$ cat src/rtl/alu_operand_sequencer_if.sv
// ALU operand/result bus between the operand sequencer (master) and the
// combinational one-hot ALU (slave).
interface alu_operand_sequencer_if;
  logic [15:0] inp1;
  logic [15:0] inp2;
  logic [2:0]  opc;
  logic [15:0] alu_out;
  logic        alu_ovf;
  logic [6:0]  alu_seg;

  modport master (
    output inp1, inp2, opc,
    input  alu_out, alu_ovf, alu_seg
  );

  modport slave (
    input  inp1, inp2, opc,
    output alu_out, alu_ovf, alu_seg
  );
endinterface

$ cat src/rtl/alu_operand_sequencer.sv
// Keypad front end for the one-hot ALU: debounces operand A and B key
// presses, commits an opcode on enter, then captures the ALU result for display.
module alu_operand_sequencer #(
  parameter int unsigned HOLD_CYCLES = 4,
  parameter int unsigned TIMEOUT     = 255
) (
  input  logic                           clk,
  input  logic                           rst_n,
  input  logic [15:0]                    key_onehot,
  input  logic [2:0]                     op_key,
  input  logic                           enter,
  input  logic                           clear,
  alu_operand_sequencer_if.master        alu,
  output logic [15:0]                    result,
  output logic                           result_ovf,
  output logic [6:0]                     seg_out,
  output logic                           busy,
  output logic                           done,
  output logic                           err
);

  localparam int unsigned CNT_W = $clog2(HOLD_CYCLES + 1);
  localparam int unsigned TMR_W = (TIMEOUT > 1) ? $clog2(TIMEOUT) : 1;
  localparam logic [CNT_W-1:0] HOLD_C = CNT_W'(HOLD_CYCLES);
  localparam logic [TMR_W-1:0] TMO_C  = TMR_W'(TIMEOUT - 1);

  typedef enum logic [2:0] {
    S_IDLE,
    S_GET_B,
    S_GET_OP,
    S_EXEC,
    S_SHOW
  } state_t;

  state_t           state_q, state_d;
  logic [15:0]      key_prev_q;
  logic [CNT_W-1:0] stab_cnt_q, stab_cnt_d;
  logic             armed_q, armed_d;
  logic [TMR_W-1:0] tmr_q, tmr_d;
  logic [15:0]      inp1_q, inp1_d;
  logic [15:0]      inp2_q, inp2_d;
  logic [2:0]       opc_q, opc_d;
  logic [15:0]      result_q, result_d;
  logic             ovf_q, ovf_d;
  logic [6:0]       seg_q, seg_d;
  logic             done_q, done_d;
  logic             err_q, err_d;

  logic key_same, hold_hit, accept, bad_key, waiting, timeout;

  // Key stability counter: saturates at HOLD_CYCLES so a held key only
  // produces a single hold_hit, on the cycle the count first completes.
  always_comb begin
    key_same   = (key_onehot == key_prev_q);
    stab_cnt_d = CNT_W'(1);
    if (key_same) begin
      if (stab_cnt_q == HOLD_C) stab_cnt_d = stab_cnt_q;
      else                      stab_cnt_d = stab_cnt_q + 1'b1;
    end
    hold_hit = (stab_cnt_d == HOLD_C) && !(key_same && (stab_cnt_q == HOLD_C));
    accept   = hold_hit && $onehot(key_onehot) && armed_q;
    bad_key  = hold_hit && (key_onehot != '0) && !$onehot(key_onehot);
    armed_d  = armed_q;
    if (key_onehot == '0) armed_d = 1'b1;
    else if (accept)      armed_d = 1'b0;
  end

  // Next-state and datapath update; clear overrides every transition.
  always_comb begin
    state_d  = state_q;
    inp1_d   = inp1_q;
    inp2_d   = inp2_q;
    opc_d    = opc_q;
    result_d = result_q;
    ovf_d    = ovf_q;
    seg_d    = seg_q;
    done_d   = 1'b0;
    err_d    = err_q | bad_key;
    waiting  = (state_q == S_GET_B) || (state_q == S_GET_OP);
    timeout  = waiting && !accept && (tmr_q == TMO_C);

    if (clear) begin
      state_d = S_IDLE;
      inp1_d  = '0;
      inp2_d  = '0;
      opc_d   = '0;
      err_d   = 1'b0;
    end else begin
      unique case (state_q)
        S_IDLE, S_SHOW: begin
          if (accept) begin
            inp1_d  = key_onehot;
            inp2_d  = '0;
            opc_d   = '0;
            state_d = S_GET_B;
          end
        end
        S_GET_B: begin
          if (accept) begin
            inp2_d  = key_onehot;
            state_d = S_GET_OP;
          end
        end
        S_GET_OP: begin
          // enter beats a simultaneous key accept; the key is simply dropped
          if (enter && (op_key != '0)) begin
            opc_d   = op_key;
            state_d = S_EXEC;
          end else if (enter) begin
            err_d = 1'b1;
          end
        end
        S_EXEC: begin
          result_d = alu.alu_out;
          ovf_d    = alu.alu_ovf;
          seg_d    = alu.alu_seg;
          done_d   = 1'b1;
          state_d  = S_SHOW;
        end
        default: state_d = S_IDLE;
      endcase

      if (timeout && (state_d == state_q)) begin
        err_d   = 1'b1;
        state_d = S_IDLE;
        inp1_d  = '0;
        inp2_d  = '0;
        opc_d   = '0;
      end
    end

    tmr_d = '0;
    if ((state_d == state_q) && !accept && waiting) tmr_d = tmr_q + 1'b1;
  end

  // State and datapath registers.
  always_ff @(posedge clk or negedge rst_n) begin
    if (!rst_n) begin
      state_q    <= S_IDLE;
      key_prev_q <= '0;
      stab_cnt_q <= '0;
      armed_q    <= 1'b1;
      tmr_q      <= '0;
      inp1_q     <= '0;
      inp2_q     <= '0;
      opc_q      <= '0;
      result_q   <= '0;
      ovf_q      <= 1'b0;
      seg_q      <= '0;
      done_q     <= 1'b0;
      err_q      <= 1'b0;
    end else begin
      state_q    <= state_d;
      key_prev_q <= key_onehot;
      stab_cnt_q <= stab_cnt_d;
      armed_q    <= armed_d;
      tmr_q      <= tmr_d;
      inp1_q     <= inp1_d;
      inp2_q     <= inp2_d;
      opc_q      <= opc_d;
      result_q   <= result_d;
      ovf_q      <= ovf_d;
      seg_q      <= seg_d;
      done_q     <= done_d;
      err_q      <= err_d;
    end
  end

  assign alu.inp1   = inp1_q;
  assign alu.inp2   = inp2_q;
  assign alu.opc    = opc_q;
  assign result     = result_q;
  assign result_ovf = ovf_q;
  assign seg_out    = seg_q;
  assign done       = done_q;
  assign err        = err_q;
  assign busy       = (state_q == S_GET_B) || (state_q == S_GET_OP) || (state_q == S_EXEC);

endmodule

$ cat src/flat_wrapper.sv
// flat-port wrapper written by rule: the top's interface ports become plain ports
module alu_operand_sequencer_flat 
#(
  parameter int unsigned HOLD_CYCLES = 4,
  parameter int unsigned TIMEOUT     = 255
)
  (clk, rst_n, key_onehot, op_key, enter, clear, result, result_ovf, seg_out, busy, done, err, alu_inp1, alu_inp2, alu_opc, alu_alu_out, alu_alu_ovf, alu_alu_seg);
  alu_operand_sequencer_if alu_i ();
  input  logic clk;
  input  logic rst_n;
  input  logic [15:0] key_onehot;
  input  logic [2:0] op_key;
  input  logic enter;
  input  logic clear;
  output logic [15:0] result;
  output logic result_ovf;
  output logic [6:0] seg_out;
  output logic busy;
  output logic done;
  output logic err;
  output wire logic [$bits(alu_i.inp1)-1:0] alu_inp1;
  output wire logic [$bits(alu_i.inp2)-1:0] alu_inp2;
  output wire logic [$bits(alu_i.opc)-1:0] alu_opc;
  input wire logic [$bits(alu_i.alu_out)-1:0] alu_alu_out;
  input wire logic [$bits(alu_i.alu_ovf)-1:0] alu_alu_ovf;
  input wire logic [$bits(alu_i.alu_seg)-1:0] alu_alu_seg;
  assign alu_inp1 = alu_i.inp1;
  assign alu_inp2 = alu_i.inp2;
  assign alu_opc = alu_i.opc;
  assign alu_i.alu_out = alu_alu_out;
  assign alu_i.alu_ovf = alu_alu_ovf;
  assign alu_i.alu_seg = alu_alu_seg;
  alu_operand_sequencer #(.HOLD_CYCLES(HOLD_CYCLES), .TIMEOUT(TIMEOUT)) u_core (.clk(clk), .rst_n(rst_n), .key_onehot(key_onehot), .op_key(op_key), .enter(enter), .clear(clear), .alu(alu_i), .result(result), .result_ovf(result_ovf), .seg_out(seg_out), .busy(busy), .done(done), .err(err));
endmodule
$ cat config.mk
export PLATFORM = asap7
export DESIGN_NAME = alu_operand_sequencer_flat
export DESIGN_NICKNAME = d
export VERILOG_FILES = /design/src/rtl/alu_operand_sequencer_if.sv /design/src/rtl/alu_operand_sequencer.sv /design/src/flat_wrapper.sv
export SDC_FILE = /design/constraint.sdc
export NUM_CORES = 1
export LEC_CHECK = 0
export ABC_AREA = 1
export BUFFER_PORTS_ARGS = -buffer_cell BUFx4_ASAP7_75t_R
export CORE_ASPECT_RATIO = 0.75
export CORE_MARGIN = 2.5
export CORE_UTILIZATION = 53
export CORNER = BC
export CTS_BUF_LIST = BUFx8_ASAP7_75t_R
export DETAILED_ROUTE_END_ITERATION = 12
export PLACE_DENSITY = 0.77
export SLEW_MARGIN = 20
export SYNTH_ARGS = -nofsm -noshare
export SYNTH_HDL_FRONTEND = slang
export SYNTH_SLANG_ARGS = --single-unit
$ cat constraint.sdc
# times in ps, capacitances in fF
create_clock -name clk -period 590 [get_ports clk]
set_clock_uncertainty 20 [all_clocks]
set_input_delay 118 -clock clk [delete_from_list [all_inputs] [get_ports clk]]
set_output_delay 118 -clock clk [all_outputs]
set_load 5 [all_outputs]
==> flow_summary.ini, run 1 <==
[logic_synthesis]
synth.avg_cell_area_um2 = 0.1428
synth_top_flop_cell = DFFASRHQNx1
synth_xor_area_frac = 0.08887
yosysTopAreaCell = DFFASRHQNx1
ys_ff_latch = 92
yosysUniqueCellTypes = 29
ys_seq_area_frac = 0.4286
synth_area_leaders = DFFASRHQNx1, XOR2x2, INVx1
netlist_area_um2 = 81.37
synth_top_area_frac = 0.4286
yosys.area_share.simple = 0.2973
synthAdderAreaFrac = 0.02007
async_flop_share = 1.000
synth_warnings = 1
yosys-top-cells-count = INVx1, DFFASRHQNx1, AND3x1
synth_compound_area_frac = 0.07687
yosysMostFrequentCell = INVx1
synth_cells = 570
synth_comb_area_leader = simple AND/OR/NAND/NOR gates

[place]
placed_area_um2 = 96.40
io_buffer_count = 108
place_congestion = 0.5564
dp_hpwl_mm = 1.349
dp_slack_ps = 41.69

[clock_tree]
post_cts_resize_count = 0
path_clk_slew_ps = 15
insertion_delay_ps = 43
clock-sinks = 92
cts_hold_buf = 0
cts-root-buf = BUFx8
cts_tree = done
cts_max_path_buffers = 2
numCtsBuffers = 9
cts_setup_buffers = 0
cts_max_level = 3

[critical_path]
critPathKind = in -> reg
crit_arrival_ps = 523
critical_path.top_delay_family = simple AND/OR/NAND/NOR gates
cpMostUsedCell = FAx1
required_ps = 607
cp-end-kind = flop
slowest_delay_ps = 39
crit_path_max_fanout = 32
startpoint_type = primary input
critical_path_buf_inv_count = 4
slowest_stage = FAx1
path_cells = BUFx4, AND2x2, FAx1, INVx1, FAx1, INVx1, FAx1, NAND2x1, NOR3x1, NAND3x1, NOR3x2, AOI21x1, AOI21x1, NAND2x2, BUFx3, NOR2x1, AO21x1

[job]
maxCapViolCount = 0

[floorplanning]
rows = 39
initial_core_util = 0.5421
die_x_um = 19.31
fp.dieArea_um2 = 303.7
die_y_um = 15.73
core_area_um2 = 150.1
pin_count = 109

[power_and_ir_drop]
clock_power_share = 0.372
p_switching_w = 0.0001689
p_int_w = 0.0002919
p_sw_frac = 0.3664
p_comb_frac = 0.277
power.ir.vdd_worst_mv = 1.914
power_density_nw_per_um2 = 4627
p_leak_nw = 53.84
p_seq_frac = 0.351

[route]
route.m3.wl_um = 773
routed_wirelength_mm = 1.738
wl_m4_um = 227
drt-m2-wl_um = 645
vias = 5390
drc_errors = 0
avgRoutedWirePerCell_um = 2.076
ant_nets = 0
drt_iter0_drc = 94
first_pass_iters = 4
via_per_inst = 6.440

[sta]
slew_headroom = 0.5352
fmax_mhz = 1975
tns_ps = 0
layout_min_cycle_time_ps = 506.4
setup_ws_ps = 83.62
hold_viol = 0
rsz0062_at_grt = no
worst-slew-pin-transition_ps = 148.7
hold_slack_ps = 20.00
slew_viol_final = 0
fin_crit_sh = 0.8583
finalSetupViolCount = 0

[finish]
drive_gt1_frac = 0.3057
nets = 809
design_area_um2 = 99.60
area_growth_pct = 22.40
diodes = 0

[min_path]
hold_class = reg -> reg

[outcome]
status = finished, final reports clean

[grt]
grt.overflow.total = 0
grt_pass1_wl_mm = 2.673
track_usage = 0.06944
grt_max_degree = 93
first_global_vias = 4994
[final cells by class]
class                   count  area [um2]
repair buffers            114       11.90
tie cells                  92       4.024
clock buffers               9       1.575
inverters                  98       4.345
clock inverters             7       1.298
multi-input cells         347       39.31
flip-flops and latches     92       34.88
fillers                   785       50.52
well taps                  78       2.274
[final timing paths]
kind,start,to,slack (ps),cells past startpoint
max,key_onehot[3],u_core.alu.inp1[3],84,17
min in group asynchronous,rst_n,u_core.seg_out[0],64,1
min,u_core.stab_cnt_q[1],u_core.stab_cnt_q[1],20,1
max in group asynchronous,rst_n,u_core.armed_q,370,2
max reg2reg,u_core.state_q[0],u_core.alu.inp1[3],244,11
min reg2reg,u_core.stab_cnt_q[1],u_core.stab_cnt_q[1],20,1
[sequential cells by signal, indices dropped and copies added, names as in the netlist]
signal and count:
u_core.stab_cnt_q 3, u_core.state_q 3, u_core.err 1, u_core.done 1
u_core.tmr_q 8, u_core.armed_q 1, u_core.result_ovf 1, u_core.alu.opc 3
u_core.alu.inp1 16, u_core.seg_out 7, u_core.alu.inp2 16, u_core.key_prev_q 16
u_core.result 16
[power groups by stage]
stage	clock network (W)	logic, W	registers (W)
floorplan	0	0.0000976	0.000165
global placement	0	0.000126	0.000166
global route	0.000180	0.000133	0.000162
finish	0.000171	0.000128	0.000162
detailed placement	0	0.000127	0.000166
CTS	0.000174	0.000127	0.000162
[logic make-up (layout without fill, tap and decap cells)]
| family | count (synthesis) | count (layout) |
|---|---|---|
| xor+xnor | 45 | 45 |
| fa+ha+maj | 8 | 8 |
| other cells | 1 | 92 |
| simple gates | 229 | 229 |
| compound gates | 65 | 65 |
| buf+inv | 130 | 228 |
| flops | 92 | 92 |
[routing by layer]
layer,up-vias,part of all wire,track usage
M7,-,0,0
M6,0,0,0
M5,0,0.052,0.02503
M4,75,0.13,0.03798
M3,356,0.44,0.1248
M2,2952,0.37,0.1551
M1,2007,-,-
[placed cells by master (no fill, tap or decap)]
cell,n
NAND2x1,47
NOR3x2,1
OAI21x1,12
AOI21x1,5
NAND3x1,20
NOR2x2,3
OR5x1,3
OA211x2,1
BUFx6f,2
TIEHIx1,92
NOR2x1,40
AND3x1,48
XNOR2x2,17
AO21x1,44
AND2x2,26
BUFx8,9
CKINVDCx6p67,1
BUFx3,3
XOR2x2,27
BUFx4,108
INVx1,97
BUFx16f,1
OR3x1,1
INVx3,2
CKINVDCx5p33,2
NOR3x1,11
OR4x1,6
FAx1,8
NAND2x2,23
INVx5,2
DFFASRHQNx1,92
INVx2,1
XNOR2x1,1
OA21x2,3
[through the flow]
stage	total power (W)	utilization	instances
finish	0.0004608	0.6635	837
floorplan	0.0002627	-	661
CTS	0.0004629	0.6613	836
global route	0.0004750	0.6635	837
detailed placement	0.0002927	0.6422	820
global placement	0.0002913	0.6422	820
No activity file was read; power rests on OpenSTA's default activity.
==> inputs of run 2 (changes only) <==
--- a/config.mk
+++ b/config.mk
@@ -13,6 +13,7 @@
 export CORNER = BC
 export CTS_BUF_LIST = BUFx8_ASAP7_75t_R
 export DETAILED_ROUTE_END_ITERATION = 12
+export MAX_ROUTING_LAYER = M5
 export PLACE_DENSITY = 0.77
 export SLEW_MARGIN = 20
 export SYNTH_ARGS = -nofsm -noshare
==> flow_summary.ini, run 2 (synthesized netlist as in run 1, its figures left out) <==
[outcome]
status = finished, final reports clean

[route]
drt_iter0_drc = 116
wl_m4_um = 216
via_per_inst = 6.452
first_pass_iters = 4
drc_errors = 0
avgRoutedWirePerCell_um = 2.055
drt-m2-wl_um = 651
routed_wirelength_mm = 1.718
route.m3.wl_um = 775
vias = 5394
ant_nets = 0

[floorplanning]
die_y_um = 15.73
core_area_um2 = 150.1
pin_count = 109
die_x_um = 19.31
initial_core_util = 0.5421
rows = 39
fp.dieArea_um2 = 303.7

[place]
dp_hpwl_mm = 1.330
io_buffer_count = 108
place_congestion = 0.6050

[min_path]
hold_start = u_core.stab_cnt_q[1]
worstHoldPathCells = 1
hold_class = reg -> reg

[grt]
grt_pass1_wl_mm = 2.684
grt_max_degree = 93
track_usage = 0.09037
grt.overflow.total = 0
first_global_vias = 4971

[finish]
layout_common_cells = BUFx4, INVx1, DFFASRHQNx1, TIEHIx1, AND3x1
drive_gt1_frac = 0.3047
nets = 808
diodes = 0
final_common_cell = BUFx4
final_core_util = 0.6581
fillers = 773
area_growth_pct = 21.41

[clock_tree]
cts_max_level = 3
post_cts_resize_count = 0
cts-root-buf = BUFx8
insertion_delay_ps = 42
cts_setup_buffers = 0
clock-sinks = 92
numCtsBuffers = 9
cts_max_path_buffers = 2
cts_tree = done
path_clk_slew_ps = 14
cts_hold_buf = 0

[power_and_ir_drop]
p_leak_nw = 53.45
power_density_nw_per_um2 = 4619
p_total_w = 0.0004564
power.ir.vdd_worst_mv = 2.124

[critical_path]
slowest_delay_ps = 39
r2r_start = u_core.state_q[0]
slowest_stage = FAx1
crit_path_max_fanout = 32
critical_path_buf_inv_count = 4
path_cells = BUFx4, AND2x2, FAx1, INVx1, FAx1, INVx1, FAx1, NAND2x1, NOR3x1, NAND3x1, NOR3x2, AOI21x1, AOI21x1, NAND2x2, BUFx3, NOR2x1, AO21x1
r2r_cells = 11
cp-end-kind = flop
critical_path.top_delay_family = simple AND/OR/NAND/NOR gates
startpoint = key_onehot[3]
path_depth = 17
critPathKind = in -> reg
startpoint_type = primary input
crit_arrival_ps = 523
required_ps = 607
cpMostUsedCell = FAx1

[sta]
rsz0062_at_grt = no
slew_headroom = 0.1618
tns_ps = 0
hold_viol = 0
finalSetupViolCount = 0
worst-slew-pin-transition_ps = 268.2
fmax_mhz = 1974
fin_crit_sh = 0.8585
slew_viol_final = 0
layout_min_cycle_time_ps = 506.5

[job]
maxCapViolCount = 0
-- run 2: cell types whose count changed in the layout (fill, tap and decap cells not counted), sizes merged --
cell     delta
BUF         -1
INV         +2
CKINVDC     -2
-- run 2: final cells by class --
cell class              instances  area (um2)  share of cell area
inverters                      98       4.345             0.04398
well taps                      78       2.274             0.02302
flip-flops and latches         92       34.88              0.3530
repair buffers                113       11.58              0.1172
multi-input cells             347       39.31              0.3979
clock inverters                 7      0.8165            0.008264
tie cells                      92       4.024             0.04073
clock buffers                   9       1.575             0.01594
-- run 2: stage by stage --
| step | worst slack [ps] | std cells | instance area [um2] | hold WS [ps] |
|---|---|---|---|---|
| final | 83.48 | 836 | 98.79 | 19.33 |
| after global routing | 74.50 | 836 | 98.79 | 21.03 |
| after CTS | 84.04 | 836 | 98.79 | 19.67 |
| after detailed placement | 40.51 | 820 | 96.40 | 19.49 |
| after global placement | 49.64 | 820 | 96.40 | 19.59 |
| after floorplan | 43.41 | 661 | 85.35 | 18.16 |
-- run 2: path summary, 6_finish.rpt --
check	to	slack, ps
max	u_core.alu.inp1[1]	83
min	u_core.stab_cnt_q[1]	19
max reg2reg	u_core.alu.inp1[1]	245
min reg2reg	u_core.stab_cnt_q[1]	19
max in group asynchronous	u_core.armed_q	373
min in group asynchronous	u_core.seg_out[3]	71
-- run 2: layer usage --
layer,track usage,share of wire,up-vias
M2,0.1589,0.38,2985
M1,-,-,2006
M4,0.03798,0.13,73
M6,-,0,0
M5,0.01784,0.043,0
M3,0.1263,0.45,330
M7,-,0,-
-- run 2: worst register-to-register path, stage by stage, from the launching register on --
cell         delay, ps
DFFASRHQNx1         52
INVx1               21
AND3x1              65
NOR2x1              26
INVx1               15
OAI21x1             12
NOR2x1              14
AOI21x1             15
NAND2x2             17
BUFx3               35
NOR2x1              32
AO21x1              18
-- run 2: power by group --
part | total [W] | switching [W] | internal, W
registers | 0.000162 | 0.00000498 | 0.000157
logic | 0.000127 | 0.0000708 | 0.0000563
clock network | 0.000167 | 0.0000906 | 0.0000767
total | 0.000456 | 0.000166 | 0.000290
==> inputs of run 3 (changes only) <==
--- a/config.mk
+++ b/config.mk
@@ -19,3 +19,4 @@
 export SYNTH_ARGS = -nofsm -noshare
 export SYNTH_HDL_FRONTEND = slang
 export SYNTH_SLANG_ARGS = --single-unit
+export TNS_END_PERCENT = 30
==> constraint.sdc (replaced) <==
# times in ps, capacitances in fF
create_clock -name clk -period 470 [get_ports clk]
set_clock_uncertainty 20 [all_clocks]
set_input_delay 94 -clock clk [delete_from_list [all_inputs] [get_ports clk]]
set_output_delay 94 -clock clk [all_outputs]
set_load 5 [all_outputs]
==> flow_summary.ini, run 3 (synthesized netlist as in run 1, its figures left out) <==
[route]
routed_wirelength_mm = 1.722
drc_errors = 0
avgRoutedWirePerCell_um = 1.975
first_pass_iters = 4
ant_nets = 0
vias = 5433
route.m3.wl_um = 788
drt_iter0_drc = 79
wl_m4_um = 187
drt-m2-wl_um = 654
via_per_inst = 6.231

[sta]
worst-slew-pin-transition_ps = 190.1
setup_ws_ps = 32.84
slew_viol_final = 0
layout_min_cycle_time_ps = 437.2
fin_crit_sh = 0.9301
rsz0062_at_grt = no
slew_headroom = 0.4060
hold_viol = 0
fmax_mhz = 2288
finalSetupViolCount = 0
tns_ps = 0

[clock_tree]
cts_hold_buf = 0
insertion_delay_ps = 43
cts_setup_buffers = 0
cts-root-buf = BUFx8
clock-sinks = 92
cts_tree = done
cts_max_level = 3
post_cts_resize_count = 0
cts_max_path_buffers = 2
path_clk_slew_ps = 13
numCtsBuffers = 9

[place]
dp_slack_ps = -10.38
placed_area_um2 = 100.5
place_congestion = 0.5855
io_buffer_count = 108
dp_hpwl_mm = 1.396

[critical_path]
critPathKind = in -> reg
crit_arrival_ps = 444
startpoint_type = primary input
cp-end-kind = flop
required_ps = 477
crit_path_max_fanout = 8

[grt]
grt.overflow.total = 0
first_global_vias = 5249
track_usage = 0.09142
grt_pass1_wl_mm = 2.706
grt_max_degree = 93

[floorplanning]
pin_count = 109
fp.dieArea_um2 = 303.7
core_area_um2 = 150.1
initial_core_util = 0.5421
die_y_um = 15.73
rows = 39
die_x_um = 19.31

[finish]
final_common_cell = BUFx4
layout_common_cells = BUFx4, INVx1, DFFASRHQNx1, TIEHIx1, AND3x1
design_area_um2 = 102.5
final_core_util = 0.6830
drive_gt1_frac = 0.3350
nets = 845
area_growth_pct = 26.00
diodes = 0

[job]
maxCapViolCount = 0

[power_and_ir_drop]
power_density_nw_per_um2 = 5675
power.ir.vdd_worst_mv = 2.581
p_leak_nw = 58.11

[outcome]
status = finished, final reports clean

[min_path]
hold_class = reg -> reg
## run 3: cell types whose count changed in the layout (fill, tap and decap cells not counted), sizes merged
cell     before  now
BUF         122  159
CKINVDC       1    0
## run 3: power by group
part	switching, W	internal (W)	total [W]
Sequential	0.00000638	0.000197	0.000203
Clock	0.000108	0.0000944	0.000202
Combinational	0.0000924	0.0000836	0.000176
Total	0.000207	0.000375	0.000582
## run 3: per-layer routing
metal / global-route usage / vias up / share of wire
M6: - / 0 / 0
M3: 0.1318 / 292 / 0.46
M5: 0.02636 / 0 / 0.053
M1: - / 2078 / -
M4: 0.02946 / 83 / 0.11
M2: 0.1569 / 2980 / 0.38
M7: - / - / 0
## run 3: final cells by class
| type | instances | area [um2] |
|---|---|---|
| Tap cell | 78 | 2.274 |
| Multi-Input combinational cell | 347 | 39.66 |
| Sequential cell | 92 | 34.88 |
| Fill cell | 795 | 47.59 |
| Timing Repair Buffer | 150 | 15.28 |
| Tie cell | 92 | 4.024 |
| Inverter | 98 | 4.345 |
| Clock inverter | 6 | 0.4957 |
| Clock buffer | 9 | 1.575 |
## run 3: per-stage QoR
stage | hold slack, ps | power [W] | std cells
final | 19.67 | 0.0005818 | 872
after global routing | 21.17 | 0.0006022 | 872
after CTS | 19.68 | 0.0005857 | 872
after detailed placement | 19.48 | 0.0003845 | 857
after global placement | 19.26 | 0.0003821 | 857
after floorplan | 18.16 | 0.0003344 | 661
## run 3: worst max-delay path, stage by stage
cell     delay [ps]
BUFx4            19
AND2x4           15
FAx1             38
INVx1            14
FAx1             33
INVx1            13
FAx1             35
NAND2x1          19
BUFx3            16
NOR2x1            9
NAND2x1          13
NOR3x1           14
NAND3x1          22
NAND2x1          10
NAND2x1          15
INVx1            11
OAI21x1          12
NAND2x1           9
BUFx6f           17
NOR3x1           10
## run 3: path summary, 6_finish.rpt
| kind | slack, ps | start | cells after the start | end |
|---|---|---|---|---|
| min in group asynchronous | 60 | rst_n | 1 | u_core.alu.inp2[8] |
| setup reg to reg | 134 | u_core.state_q[0] | 9 | u_core.alu.inp2[10] |
| setup / recovery | 33 | key_onehot[1] | 20 | u_core.tmr_q[4] |
| hold / removal | 20 | u_core.stab_cnt_q[1] | 1 | u_core.stab_cnt_q[1] |
| max in group asynchronous | 305 | rst_n | 1 | u_core.armed_q |
| hold reg to reg | 20 | u_core.stab_cnt_q[1] | 1 | u_core.stab_cnt_q[1] |
